--- config.mk ---
export PLATFORM = ihp-sg13g2
export DESIGN_NAME = relu_requant_stage
export DESIGN_NICKNAME = d
export VERILOG_FILES = /design/src/rtl/transformer_pkg.sv /design/src/rtl/skid_fifo2.sv /design/src/rtl/relu_requant_stage.sv
export SDC_FILE = /design/constraint.sdc
export NUM_CORES = 1
export LEC_CHECK = 0
export ABC_AREA = 1
export BUFFER_PORTS_ARGS = -buffer_cell sg13g2_buf_4
export CELL_PAD_IN_SITES_DETAIL_PLACEMENT = 1
export CELL_PAD_IN_SITES_GLOBAL_PLACEMENT = 1
export CORE_UTILIZATION = 45
export DETAILED_ROUTE_END_ITERATION = 8
export GPL_TIMING_DRIVEN = 0
export PLACE_DENSITY = 0.92
export SLEW_MARGIN = 15
export SYNTH_ARGS = -nofsm -noshare
export SYNTH_HDL_FRONTEND = slang
export SYNTH_SLANG_ARGS = --single-unit
--- constraint.sdc ---
create_clock -name clk -period 1.42 [get_ports clk]
set_input_delay 0.071 -clock clk [delete_from_list [all_inputs] [get_ports clk]]
set_output_delay 0.071 -clock clk [all_outputs]
set_load 0.01 [all_outputs]
--- src/rtl/transformer_pkg.sv ---
// Shared types and the ReLU + requantise arithmetic used by the post-linear stages.
package transformer_pkg;

  typedef enum logic [1:0] {IDLE, RUN, DRAIN} state_t;

  localparam int DEF_OUT_WIDTH = 16;
  localparam int MAX_OUT = 2**(DEF_OUT_WIDTH-1) - 1;

  typedef struct packed {
    logic [63:0] val;
    logic        sat;
  } rq_t;

  // Operates on a 64-bit sign-extended value so one function serves any WIDTH <= 64.
  function automatic rq_t relu_requant(input logic signed [63:0] x, input int shift,
                                       input int out_width);
    logic signed [63:0] s;
    logic signed [63:0] mx;
    rq_t r;
    r  = '0;
    mx = (64'sd1 <<< (out_width - 1)) - 64'sd1;
    if (x >= 0) begin
      s = x >>> shift;
      if (s > mx) begin
        r.val = mx;
        r.sat = 1'b1;
      end else begin
        r.val = s;
      end
    end
    return r;
  endfunction

endpackage

--- src/rtl/skid_fifo2.sv ---
// Two-entry FIFO with 1-bit wrapping pointers; head shows the last popped entry when empty.
module skid_fifo2 #(
  parameter int W = 17
) (
  input  logic         clk,
  input  logic         reset_n,
  input  logic         push,
  input  logic [W-1:0] push_data,
  input  logic         pop,
  output logic [W-1:0] head,
  output logic [1:0]   count
);

  logic [W-1:0] mem [2];
  logic         wr_ptr;
  logic         rd_ptr;

  always_ff @(posedge clk or negedge reset_n) begin
    if (!reset_n) begin
      for (int i = 0; i < 2; i++) mem[i] <= '0;
      wr_ptr <= 1'b0;
      rd_ptr <= 1'b0;
      count  <= 2'd0;
    end else begin
      if (push) begin
        mem[wr_ptr] <= push_data;
        wr_ptr      <= ~wr_ptr;
      end
      if (pop) rd_ptr <= ~rd_ptr;
      case ({push, pop})
        2'b10:   count <= count + 2'd1;
        2'b01:   count <= count - 2'd1;
        default: count <= count;
      endcase
    end
  end

  // When empty, the slot behind rd_ptr is the one just popped, so the output holds.
  assign head = (count == 2'd0) ? mem[~rd_ptr] : mem[rd_ptr];

endmodule

--- src/rtl/relu_requant_stage.sv ---
// ReLU, arithmetic right shift and saturation of one linear-layer vector per init,
// buffered through a 2-entry FIFO with an end-of-vector marker.
module relu_requant_stage
  import transformer_pkg::*;
#(
  parameter int WIDTH     = 32,
  parameter int OUT_WIDTH = 16,
  parameter int SHIFT     = 8,
  parameter int VEC_LEN   = 64
) (
  input  logic                 clk,
  input  logic                 reset_n,
  input  logic                 init,
  output logic                 ready,
  input  logic [WIDTH-1:0]     input_block,
  input  logic                 input_valid,
  output logic                 input_ready,
  output logic [OUT_WIDTH-1:0] output_block,
  output logic                 output_valid,
  input  logic                 output_ready,
  output logic                 output_last,
  output logic                 sat_flag
);

  localparam int CW = $clog2(VEC_LEN + 1);
  localparam logic [CW-1:0] LAST_IDX = CW'(VEC_LEN - 1);
  localparam logic [CW-1:0] VEC_END  = CW'(VEC_LEN);

  state_t                  state;
  logic [CW-1:0]           counter;
  logic [1:0]              fifo_count;
  logic [OUT_WIDTH:0]      head;
  logic                    accept;
  logic                    pop;
  logic                    is_last;
  logic signed [WIDTH-1:0] x_s;
  rq_t                     rq;
  logic                    unused_hi;

  assign x_s       = input_block;
  assign rq        = relu_requant(64'(x_s), SHIFT, OUT_WIDTH);
  assign unused_hi = ^rq.val[63:OUT_WIDTH];

  // Handshake terms come only from registered state; output_ready never reaches input_ready.
  assign ready        = (state == IDLE);
  assign input_ready  = (state == RUN) && (fifo_count < 2'd2) && (counter < VEC_END);
  assign accept       = input_valid && input_ready;
  assign is_last      = (counter == LAST_IDX);
  assign output_valid = (fifo_count != 2'd0);
  assign pop          = output_valid && output_ready;
  assign output_block = head[OUT_WIDTH-1:0];
  assign output_last  = output_valid && head[OUT_WIDTH];

  skid_fifo2 #(.W(OUT_WIDTH + 1)) u_fifo (
    .clk       (clk),
    .reset_n   (reset_n),
    .push      (accept),
    .push_data ({is_last, rq.val[OUT_WIDTH-1:0]}),
    .pop       (pop),
    .head      (head),
    .count     (fifo_count)
  );

  always_ff @(posedge clk or negedge reset_n) begin
    if (!reset_n) begin
      state    <= IDLE;
      counter  <= '0;
      sat_flag <= 1'b0;
    end else begin
      case (state)
        IDLE: if (init) begin
          state    <= RUN;
          counter  <= '0;
          sat_flag <= 1'b0;
        end
        RUN: if (accept) begin
          counter <= counter + 1'b1;
          if (rq.sat) sat_flag <= 1'b1;
          if (is_last) state <= DRAIN;
        end
        DRAIN: if (fifo_count == 2'd0 || (fifo_count == 2'd1 && pop)) state <= IDLE;
        default: state <= IDLE;
      endcase
    end
  end

endmodule

# Word-level counts from Yosys, hierarchy flattened
# Index checks and enable logic that the tools add are counted.
# word_totals
regBits	48
inputBits	37
word_cells	77
# op_classes
add_sub_neg	3
order_cmp	8
eq_ne	11
muxes	26
bitwise	5
reduce_logical	16
# ops
op	count
two-way mux 17 bit	9
bitwise mux 34 bit	1
>= comparator 32 x 1 -> 1 bit, second input constant	1
greater-than comparator 24 x 16 -> 1 bit, second input constant	1
demux 17 bit (select 1 bit)	1
two-way mux 16 bit	1
two-way mux 7 bit	2
case mux 7 bit (2 select lines)	1
two-way mux 2 bit	4
inequality test 2 bit, second input constant	4
AND reduction 4 bit	2
adder 7 x 1 -> 7 bit, second input constant	1
== test 7 x 6 -> 1 bit, second input constant	1
logical AND 1 bit	7
< comparator 7 bit, second input constant	1
== test 2 x 1 -> 1 bit, second input constant	3
>= comparator 2 bit, second input constant	3
NOT 1 -> 2 bit	3
case mux 2 bit (3 select lines)	1
nonzero test 2 bit	3
== test 2 bit, second input constant	2
logical NOT 2 bit	2
two-way mux 1 bit	4
case mux 2 bit (2 select lines)	1
9 further kinds	10

# Depth between registers and ports, before layout
# Gate-level depths: netlist (run 1).
# depth
ltp_word	7
ltp_mapped	8

# Hierarchy
# From an unflattened synthesis (run 1), not the netlist that was laid out.
# unflattened
hier_cells	312
hier_area_um2	4577.7
# by_module_without_submodules
mod	instances	cells_each	area_each_um2
skid_fifo2	1	205	3231.4
relu_requant_stage	1	107	1346.3

# Worst setup path after synthesis (run 1)
# Ideal clock, no wire load.
# synth_path
path_type	reg-to-reg
from	register state[1]
to	register u_fifo.mem[24] (netlist name)
arrival_ps	870
required_ps	1294
path_slack_ps	423
path_stages_with_launch	9
path_buffers	1
period_less_slack_ps	997
cell_sequence	dfrbpq_1 > inv_1 > nand2_2 > nor2b_2 > nand2_2 > nor2_2 > buf_8 > nand3_1 > o21ai_1
# synth_between
elab_chain_cells	4
# synth_rtl
element	line_no	source
from (decl)	relu_requant_stage.sv:29	state_t state;
from (signal assigned)	relu_requant_stage.sv:66	state <= IDLE;
from (signal assigned)	relu_requant_stage.sv:72	state <= RUN;
from (signal assigned)	relu_requant_stage.sv:79	if (is_last) state <= DRAIN;
== test 2 x 1 -> 1 bit	relu_requant_stage.sv:46	assign input_ready = (state == RUN) && (fifo_count < 2'd2) && (counter < VEC_END);
logical AND 1 bit (2 in a row)	relu_requant_stage.sv:46	
via input_ready	relu_requant_stage.sv:17	output logic input_ready,
logical AND 1 bit	relu_requant_stage.sv:47	assign accept = input_valid && input_ready;
to (signal, indexed assignment)	skid_fifo2.sv:26	mem[wr_ptr] <= push_data;
to (decl)	skid_fifo2.sv:14	logic [W-1:0] mem [2];
# The timed path passes the listed nets, and every way through them passes these cells.
# A chain may end at the register's enable or synchronous reset.

# Worst setup path in the final report (run 1)
# layout_path
from	register u_fifo.count[1]
to	output output_block[13]
# layout_between
elab_chain_cells	2
# layout_rtl
element	line_no	source
from (decl)	skid_fifo2.sv:11	output logic [1:0] count
from (signal assigned)	skid_fifo2.sv:31	2'b10: count <= count + 2'd1;
from (signal assigned)	skid_fifo2.sv:32	2'b01: count <= count - 2'd1;
from (signal assigned)	skid_fifo2.sv:33	default: count <= count;
logical NOT 2 bit	skid_fifo2.sv:39	assign head = (count == 2'd0) ? mem[~rd_ptr] : mem[rd_ptr];
two-way mux 17 bit	skid_fifo2.sv:39	
to (decl)	relu_requant_stage.sv:18	output logic [OUT_WIDTH-1:0] output_block,
# No other way between the ends.

==> results of run 1 <==
-- layout make-up --
type                            count  area [µm²]  area share (%)
Clock inverter                      2        10.9           0.201
Timing Repair Buffer               75         913            16.8
Buffer                             15         216            3.99
Inverter                           45         245            4.52
Tie cell                            1        7.26           0.134
Multi-Input combinational cell    185        1640            30.3
Clock buffer                        9         131            2.41
Sequential cell                    46        2260            41.6
-- logic make-up (layout without fill, tap and decap cells) --
kind of cell | count (synthesis) | after routing | synth area share (%)
AND/OR/NAND/NOR | 117 | 117 | 22.6
AO/OA/AOI/OAI | 63 | 63 | 13.3
buffers and inverters | 60 | 146 | 10.5
flip-flops | 46 | 46 | 51.8
XOR/XNOR | 5 | 5 | 1.67
other | 1 | 1 | 0.167
-- cells in the final DEF, fill, tap and decap left out, drive strengths merged --
cell / Yosys / final
buf: 15 / 99
inv: 45 / 47
o21ai: 46 / 46
dfrbpq: 46 / 46
nand2: 36 / 36
nand3: 31 / 31
nor2: 26 / 26
nand2b: 17 / 17
a21oi: 15 / 15
xnor2: 4 / 4
nor2b: 3 / 3
nor3: 3 / 3
a221oi: 1 / 1
and3: 1 / 1
a22oi: 1 / 1
xor2: 1 / 1
tielo: 1 / 1
-- sequential cells by signal, summed over array words and instances, names as in the netlist --
name / count
state: 2
u_fifo.wr_ptr: 1
u_fifo.rd_ptr: 1
u_fifo.count: 2
counter: 7
u_fifo.mem: 32
sat_flag: 1
-- power by group through the flow --
stage / Combinational, W / Clock [W] / Sequential (W)
6_report: 0.00245 / 0.000524 / 0.00270
5_1_grt: 0.00267 / 0.000606 / 0.00275
4_1_cts: 0.00240 / 0.000541 / 0.00271
3_5_place_dp: 0.00233 / 0 / 0.00273
3_3_place_gp: 0.00213 / 0 / 0.00270
2_1_floorplan: 0.00118 / 0 / 0.00268
-- routing by layer --
layer / vias to the layer above / share of wire [%] / track usage [%]
Metal1: 1138 / - / -
Metal2: 1033 / 57 / 22.3
Metal3: 43 / 40 / 11.8
Metal4: 0 / 2.8 / 0.159
Metal5: - / 0 / 0
-- per-stage QoR --
stage / setup TNS [ns] / hold WS [ns] / setup slack, ns / power [W] / cells
final: 0 / 0.0214 / 0.0862 / 0.00568 / 378
after detailed placement: 0 / 0.262 / 0.0111 / 0.00506 / 361
after global routing: -0.0163 / 0.000180 / -0.0153 / 0.00602 / 378
after global placement: 0 / 0.259 / 0.235 / 0.00483 / 340
after CTS: 0 / 0.0105 / 0.00423 / 0.00564 / 372
after floorplan: 0 / 0.168 / 0.423 / 0.00386 / 292
-- worst paths after layout --
path	slack, ns	endpoint
hold reg to reg	0.29	counter[3]
hold / removal	0.02	state[0]
setup reg to reg	0.10	u_fifo.mem[14]
max in group asynchronous	0.66	u_fifo.mem[4]
min in group asynchronous	0.22	u_fifo.mem[8]
setup / recovery	0.09	output_block[13]
-- what timing repair did --
| action | 4_1_cts | 5_1_grt |
|---|---|---|
| setup buffers | 0 | 6 |
| pin swaps | 1 | 3 |
| endpoints found under the setup margin | 16 | 37 |
| resized for setup | 7 | 7 |
-- tightest hold or removal path, delay by kind of cell --
kind	cells	cell delay [ns]
buffers and inverters	1	0.06
AND/OR/NAND/NOR	2	0.10
==> impl_metrics.toml, run 1 <==
[outcome]
outcome = "finished, final reports clean"

[pwr]
p_sw_w = 0.00175
pwr-share-comb_pct = 43.2
switching_share_pct = 30.7
power_density_nw_per_um2 = 1050
internal-power_w = 0.00393
p_leak_nw = 230
seq_power_share_pct = 47.6
power_frac_clock_pct = 9.2
vdd_drop_max_mv = 7.54

[detailed_routing]
ant_nets = 0
drtIter0Drc = 185
wl_per_cell_um = 27.3
vias = 2214
detailedRoute.firstPassIterationCount = 4
metal4WireLength_um = 289
metal2Wirelength_um = 5850
drc_errors = 0
via_per_inst = 5.86
wl_metal3_um = 4170
wl_um = 10300

[critical_path]
worstSetupStartpoint = "u_fifo.count[1]"
setup.worst_path.start_class = "register"
cpMostUsedCell = "buf_2"
cp_top_family = "buffers and inverters"
critPathKind = "reg2out"
crit_required_ns = 1.35
worstPathCellList = "nor2_2 > xnor2_1 > buf_2 > buf_2 > nand2_1 > o21ai_1 > buf_4"
rr_worst_depth = 9
path_buf_inv = 3
critPathCaptureType = "output pin"
crit_slowest_cell = "dfrbpq_2"
crit_cells = 7
cpPeakStageDelay_ns = 0.21
regToRegStartpoint = "state[1]"
cp.arrival_ns = 1.26
cp_max_fo = 8

[synthesis]
synthFlopType = "dfrbpq_1"
synth_top_area_share_pct = 51.8
synthCells = 292
ys_types = 24
synth_top_cells_by_count = "dfrbpq_1, o21ai_1, inv_1"
synth_area_leader_cell = "dfrbpq_1"
synth.area.top_cells = "dfrbpq_1, o21ai_1, nand3_1"
syn_nets = 329
ys_ff_latch = 46
syn-mean-instance-area_um2 = 14.9
yosys_warnings = 1
netlist_area_um2 = 4350
seq_area_frac_synth_pct = 51.8

[cts]
clk_path_buf_depth = 2
htree_num_levels = 3
clkSlewWorstSetupHoldPaths_ns = 0.05
cts_buffers = 9
cts.hold.buffers_added = 0
cts_tree = "built"
clk_latency_ns = 0.23
ctsRootBufferMaster = "buf_4"
cts.sinks = 46

[final_layout]
num_antenna_cells = 0
nets = 415
area_growth_pct = 24.5
fin_area_um2 = 5420
fillers = 658
drive_gt1_share_pct = 23.3
final_util_pct = 58.5

[place]
postPlaceCellArea_um2 = 5200
place.gp.congestion = 0.473
port_buffers = 48
place_hpwl_um = 8210

[sta]
drv_fanout = 0
slew_viol_final = 0
fin_crit_sh_pct = 93.9
fin_skew_ns = 0.00378
setup_viol = 0
hold_viol = 0
min_period_ns = 1.33
maxSlewHeadroom_pct = 88.5
fmax_mhz = 750
worst_slew_pin_slew_ns = 0.288

[run]
cap_violations = 0

[die]
taps = 0
die_w_um = 133
core_um2 = 9250
start_util_pct = 47.0
io-pin-count = 58
die_area_um2 = 17800
die_h_um = 133
placementRows = 25

[global_route]
antenna_found_initial = 0
grt_usage_pct = 8.24
grt_pass1_vias = 2301
grt_max_degree = 9
gr-total-overflow = 0
grt_pass1_wl_um = 16000

[min_path]
min_path_type = "in2reg"
hold_depth = 3
min_from = "init"
Power figures use the tool's default switching activity.
==> inputs of run 2 (changes only) <==
--- a/config.mk
+++ b/config.mk
@@ -9,6 +9,7 @@
 export BUFFER_PORTS_ARGS = -buffer_cell sg13g2_buf_4
 export CELL_PAD_IN_SITES_DETAIL_PLACEMENT = 1
 export CELL_PAD_IN_SITES_GLOBAL_PLACEMENT = 1
+export CORE_MARGIN = 20
 export CORE_UTILIZATION = 45
 export DETAILED_ROUTE_END_ITERATION = 8
 export GPL_TIMING_DRIVEN = 0
==> impl_metrics.toml, run 2 (synthesized netlist as in run 1, its figures left out) <==
[sta]
min_period_ns = 1.33
setup_viol = 0
slew_viol_final = 0
fin_skew_ns = 0.00557
maxSlewHeadroom_pct = 88.7
fin_crit_sh_pct = 93.5
worst_slack_ns = 0.0918
drv_fanout = 0
worst_slew_pin_slew_ns = 0.283
fmax_mhz = 753
hold_viol = 0

[cts]
cts_buffers = 9
ctsRootBufferMaster = "buf_4"
clk_latency_ns = 0.23
cts_tree = "built"
cts.sinks = 46
clk_path_buf_depth = 2
htree_num_levels = 3
clkSlewWorstSetupHoldPaths_ns = 0.05
cts.hold.buffers_added = 0

[detailed_routing]
metal2Wirelength_um = 6290
detailedRoute.firstPassIterationCount = 4
wl_per_cell_um = 28.4
ant_nets = 0
via_per_inst = 5.99
metal4WireLength_um = 184
drc_errors = 0
drtIter0Drc = 106
vias = 2282
wl_metal3_um = 4330
wl_um = 10800

[place]
postPlaceCellArea_um2 = 5200
place.gp.congestion = 0.493
place_hpwl_um = 8280
port_buffers = 48
dpl_worst_slack_ns = 0.0255

[pwr]
p_leak_nw = 228
vdd_drop_max_mv = 7.04
power_density_nw_per_um2 = 1050

[final_layout]
drive_gt1_share_pct = 23.1
area_growth_pct = 25.3
reg_top3 = "u_fifo.mem (32), counter (7)"
largest_register = "u_fifo.mem"
layout_commonest_cell = "buf_4"
num_antenna_cells = 0
fin_area_um2 = 5450
layout_common_cells = "buf_4, inv_1, o21ai_1"
nets = 418
largest_register_ffs = 32

[die]
die_w_um = 138
placementRows = 25
start_util_pct = 47.0
core_um2 = 9250
die_area_um2 = 19100
io-pin-count = 58
die_h_um = 138
taps = 0

[global_route]
grt_pass1_vias = 2350
grt_pass1_wl_um = 15900
grt_max_degree = 9
grt_usage_pct = 7.44
gr-total-overflow = 0
antenna_found_initial = 0

[critical_path]
critPathKind = "reg2reg"
regToRegStartpoint = "state[1]"
worstSetupStartpoint = "state[1]"
path_buf_inv = 3
setup.worst_path.start_class = "register"
worstPathCellList = "inv_1 > nand2_2 > nor2b_2 > nand2_2 > nor2b_2 > buf_8 > buf_2 > nand3_1 > o21ai_1"
r2r-end = "u_fifo.mem[4]"
cp_top_family = "simple AND/OR/NAND/NOR gates"
r2r_slack_ns = 0.09
cp_max_fo = 8
cp.arrival_ns = 1.43
crit_slowest_cell = "dfrbpq_1"
critPathCaptureType = "register"
cpPeakStageDelay_ns = 0.22
rr_worst_depth = 9
crit_required_ns = 1.52

[min_path]
min_path_type = "in2reg"
min_from = "init"
min_to = "state[0]"
hold_depth = 3

[outcome]
outcome = "finished, final reports clean"

[run]
cap_violations = 0
[run 2: cell types whose count changed in the layout (fill, tap and decap cells not counted)]
cell / delta
buf_1: +3
buf_2: -1
buf_8: +1
[run 2: worst reg2reg max path, delay by kind of cell (launching register included)]
family	cells	stage delay, ns
AND/OR/NAND/NOR	5	0.57
flip-flops	1	0.22
AO/OA/AOI/OAI	1	0.07
buffers and inverters	3	0.35
[run 2: cell type report]
cell class | count | area, µm²
fill | 650 | 3800
sequential | 46 | 2260
multi-input combinational | 185 | 1640
timing repair buffer | 79 | 958
inverter | 45 | 245
buffer | 14 | 207
clock buffer | 9 | 131
clock inverter | 2 | 10.9
tie | 1 | 7.26
[run 2: metrics by stage]
stage / power (W) / util [%] / hold WS [ns] / setup TNS [ns] / cells
floorplan: 0.00386 / - / 0.168 / 0 / 292
global placement: 0.00484 / 54.6 / 0.260 / 0 / 340
detailed placement: 0.00504 / 56.2 / 0.264 / 0 / 361
CTS: 0.00559 / 58.0 / 0.0181 / 0 / 374
global route: 0.00601 / 58.9 / 0.0104 / -0.00731 / 381
finish: 0.00572 / 58.9 / 0.0165 / 0 / 381
[run 2: metal layers]
| metal | up-vias | global-route usage [%] | share of wire, % |
|---|---|---|---|
| Metal1 | 1145 | - | - |
| Metal2 | 1088 | 20.2 | 58 |
| Metal3 | 47 | 10.6 | 40 |
| Metal4 | 2 | 0.169 | 1.7 |
| Metal5 | - | 0 | 0.11 |
[run 2: how the worst max path moves through the flow]
stage | slack, ns | cells after the start | endpoint
finish | 0.09 | 9 | u_fifo.mem[4]
global route | -0.007 | 7 | output_block[7]
CTS | 0.005 | 8 | u_fifo.mem[25]
detailed placement | 0.03 | 9 | u_fifo.mem[25]
global placement | 0.24 | 6 | output_block[0]
floorplan | 0.42 | 8 | u_fifo.mem[24]
[run 2: report_power, final]
group | total [W] | switching (W) | internal, W
combinational | 0.00247 | 0.00128 | 0.00119
sequential | 0.00271 | 0.000179 | 0.00254
clock | 0.000528 | 0.000291 | 0.000237
[run 2: what timing repair did]
action / 4_1_cts / 5_1_grt
gates resized for setup: 4 / 12
setup buffers: 2 / 8
pin swaps: 0 / 3
endpoints found under the setup margin: 15 / 41
cloned: 0 / 0
==> inputs of run 3 (changes only) <==
--- a/config.mk
+++ b/config.mk
@@ -5,15 +5,14 @@
 export SDC_FILE = /design/constraint.sdc
 export NUM_CORES = 1
 export LEC_CHECK = 0
-export ABC_AREA = 1
 export BUFFER_PORTS_ARGS = -buffer_cell sg13g2_buf_4
 export CELL_PAD_IN_SITES_DETAIL_PLACEMENT = 1
 export CELL_PAD_IN_SITES_GLOBAL_PLACEMENT = 1
 export CORE_MARGIN = 20
-export CORE_UTILIZATION = 45
+export CORE_UTILIZATION = 47
 export DETAILED_ROUTE_END_ITERATION = 8
 export GPL_TIMING_DRIVEN = 0
-export PLACE_DENSITY = 0.92
+export PLACE_DENSITY = 0.93
 export SLEW_MARGIN = 15
 export SYNTH_ARGS = -nofsm -noshare
 export SYNTH_HDL_FRONTEND = slang
==> impl_metrics.toml, run 3 <==
[synthesis]
synth_top_area_share_pct = 54.7
synthFlopType = "dfrbpq_1"
synth_top_cells_by_count = "dfrbpq_1, mux2_1, a21oi_1, inv_1, o21ai_1"
seq_area_frac_synth_pct = 54.7
synth_area_leader_cell = "dfrbpq_1"
synth.area.top_cells = "dfrbpq_1, mux2_1, a21oi_1"
yosys_warnings = 1
synthCells = 206
syn-mean-instance-area_um2 = 20.0
netlist_area_um2 = 4120
syn_nets = 243
ys_types = 25
ys_ff_latch = 46

[final_layout]
area_growth_pct = 23.7
num_antenna_cells = 0
drive_gt1_share_pct = 25.2
layout_commonest_cell = "buf_4"
nets = 319
layout_common_cells = "buf_4, mux2_1, dfrbpq_1"
finalNonFillerCells = 282
largest_register_ffs = 32
largest_register = "u_fifo.mem"
reg_top3 = "u_fifo.mem (32), counter (7)"

[critical_path]
critPathCaptureType = "output pin"
r2r-end = "u_fifo.mem[5]"
critPathKind = "reg2out"
r2r_slack_ns = 0.12
setup.worst_path.start_class = "register"
crit_required_ns = 1.35
setup.worst_path.end = "output_block[10]"
worstSetupStartpoint = "u_fifo.count[0]"
cp.arrival_ns = 1.27
cp_max_fo = 8
rr_worst_depth = 7
regToRegStartpoint = "state[0]"

[place]
placed_cells = 267
place_hpwl_um = 6460
port_buffers = 48
place.gp.congestion = 0.510

[outcome]
outcome = "finished, final reports clean"

[sta]
fin_skew_ns = 0.00377
rsz0062_at_grt = "false"
fmax_mhz = 748
hold_viol = 0
worst_slew_pin_slew_ns = 0.225
maxSlewHeadroom_pct = 91.0
hold_ws_ns = 0.0475
setup_viol = 0
slew_viol_final = 0
drv_fanout = 0
fin_crit_sh_pct = 94.2
min_period_ns = 1.34

[pwr]
switching_share_pct = 24.5
internal-power_w = 0.00415
p_leak_nw = 218
p_sw_w = 0.00134
power_density_nw_per_um2 = 1080
vdd_drop_max_mv = 6.27
power_frac_clock_pct = 9.4
pwr-share-comb_pct = 40.6
seq_power_share_pct = 50.1

[die]
core_um2 = 8450
die_w_um = 134
taps = 0
io-pin-count = 58
die_area_um2 = 17900
placementRows = 24
die_h_um = 134
start_util_pct = 48.8

[global_route]
antenna_found_initial = 0
grt_pass1_vias = 1896
grt_max_degree = 9
gr-total-overflow = 0
grt_usage_pct = 6.58
grt_pass1_wl_um = 12700

[detailed_routing]
wl_per_cell_um = 29.0
wl_um = 8170
drc_errors = 0
drtIter0Drc = 66
via_per_inst = 6.11
detailedRoute.firstPassIterationCount = 4
ant_nets = 0
vias = 1724

[min_path]
min_path_type = "in2reg"

[cts]
cts_buffers = 9
cts.hold.buffers_added = 0
clk_latency_ns = 0.23
cts.sinks = 46
clkSlewWorstSetupHoldPaths_ns = 0.05
cts_tree = "built"
clk_path_buf_depth = 2
ctsRootBufferMaster = "buf_4"
htree_num_levels = 3

[run]
cap_violations = 0
==> run 3: cell count changes in the layout (fill, tap and decap cells not counted), moves of 15 or more <==
cell | previous run | this run
nor2_1 | 22 | 7
nand2_1 | 34 | 8
o21ai_1 | 46 | 10
inv_1 | 47 | 24
nand2b_1 | 17 | 2
nand3_1 | 31 | 5
mux2_1 | 0 | 46
==> run 3: logic make-up (layout without fill, tap and decap cells) <==
family	after synthesis	after routing	synth area share, %
muxes	46	46	20.2
DFF	46	46	54.7
AOI/OAI and AO/OA	35	35	7.97
other	1	1	0.176
xor gates and xnor gates	5	5	1.76
buffers and inverters	31	107	5.63
and+or+nand+nor	42	42	9.55
==> run 3: cell type report <==
cell class / instances / area (µm²)
Buffer: 9 / 112
Inverter: 22 / 120
Clock buffer: 9 / 131
Timing Repair Buffer: 65 / 831
Clock inverter: 2 / 10.9
Sequential cell: 46 / 2250
Multi-Input combinational cell: 128 / 1630
Fill cell: 532 / 3350
Tie cell: 1 / 7.26
==> run 3: worst max-delay path, cell delays in order (launching register included) <==
cell and delay (ns):
dfrbpq_1 0.23, nor2_2 0.10, xnor2_1 0.18, buf_8 0.13, buf_4 0.13, mux2_1 0.18, buf_4 0.09
==> run 3: worst min-delay path by stage <==
stage | from | to | slack (ns) | cells past startpoint
finish | init | state[0] | 0.05 | 3
global route | init | state[0] | 0.04 | 3
global placement | u_fifo.wr_ptr | u_fifo.wr_ptr | 0.27 | 1
floorplan | reset_n | counter[0] | 0.17 | 0
CTS | init | state[0] | 0.04 | 3
detailed placement | u_fifo.mem[33] | u_fifo.mem[33] | 0.28 | 2
==> run 3: repair_timing <==
item | in CTS | in global routing
resized for setup | 3 | 2
pin swaps | 2 | 2
setup buffers | 2 | 2
setup endpoints to repair | 21 | 17
==> run 3: metrics by stage <==
stage | setup slack [ns] | instance area (µm²) | power, W | util (%) | setup TNS (ns)
floorplan | 0.312 | 4120 | 0.00401 | - | 0
global placement | 0.152 | 4820 | 0.00486 | 57.0 | 0
detailed placement | -0.148 | 4910 | 0.00497 | 58.2 | -2.03
CTS | 0.0165 | 5080 | 0.00551 | 60.1 | 0
global route | 0.00855 | 5100 | 0.00575 | 60.4 | 0
finish | 0.0830 | 5100 | 0.00549 | 60.4 | 0
==> run 3: layer usage <==
metal / routed length (µm) / vias up / share of wire, % / global-route usage, %
Metal2: 4640 / 809 / 57 / 17.3
Metal4: 70 / 0 / 0.86 / 0
Metal3: 3460 / 17 / 42 / 9.96
Metal1: - / 898 / - / -
Metal5: 0 / - / 0 / 0
==> run 3: power groups by stage <==
| stage | registers (W) | logic [W] | clock network, W |
|---|---|---|---|
| 5_1_grt | 0.00280 | 0.00238 | 0.000571 |
| 6_report | 0.00275 | 0.00223 | 0.000514 |
| 3_3_place_gp | 0.00274 | 0.00212 | 0 |
| 3_5_place_dp | 0.00278 | 0.00219 | 0 |
| 4_1_cts | 0.00275 | 0.00223 | 0.000526 |
| 2_1_floorplan | 0.00269 | 0.00132 | 0 |
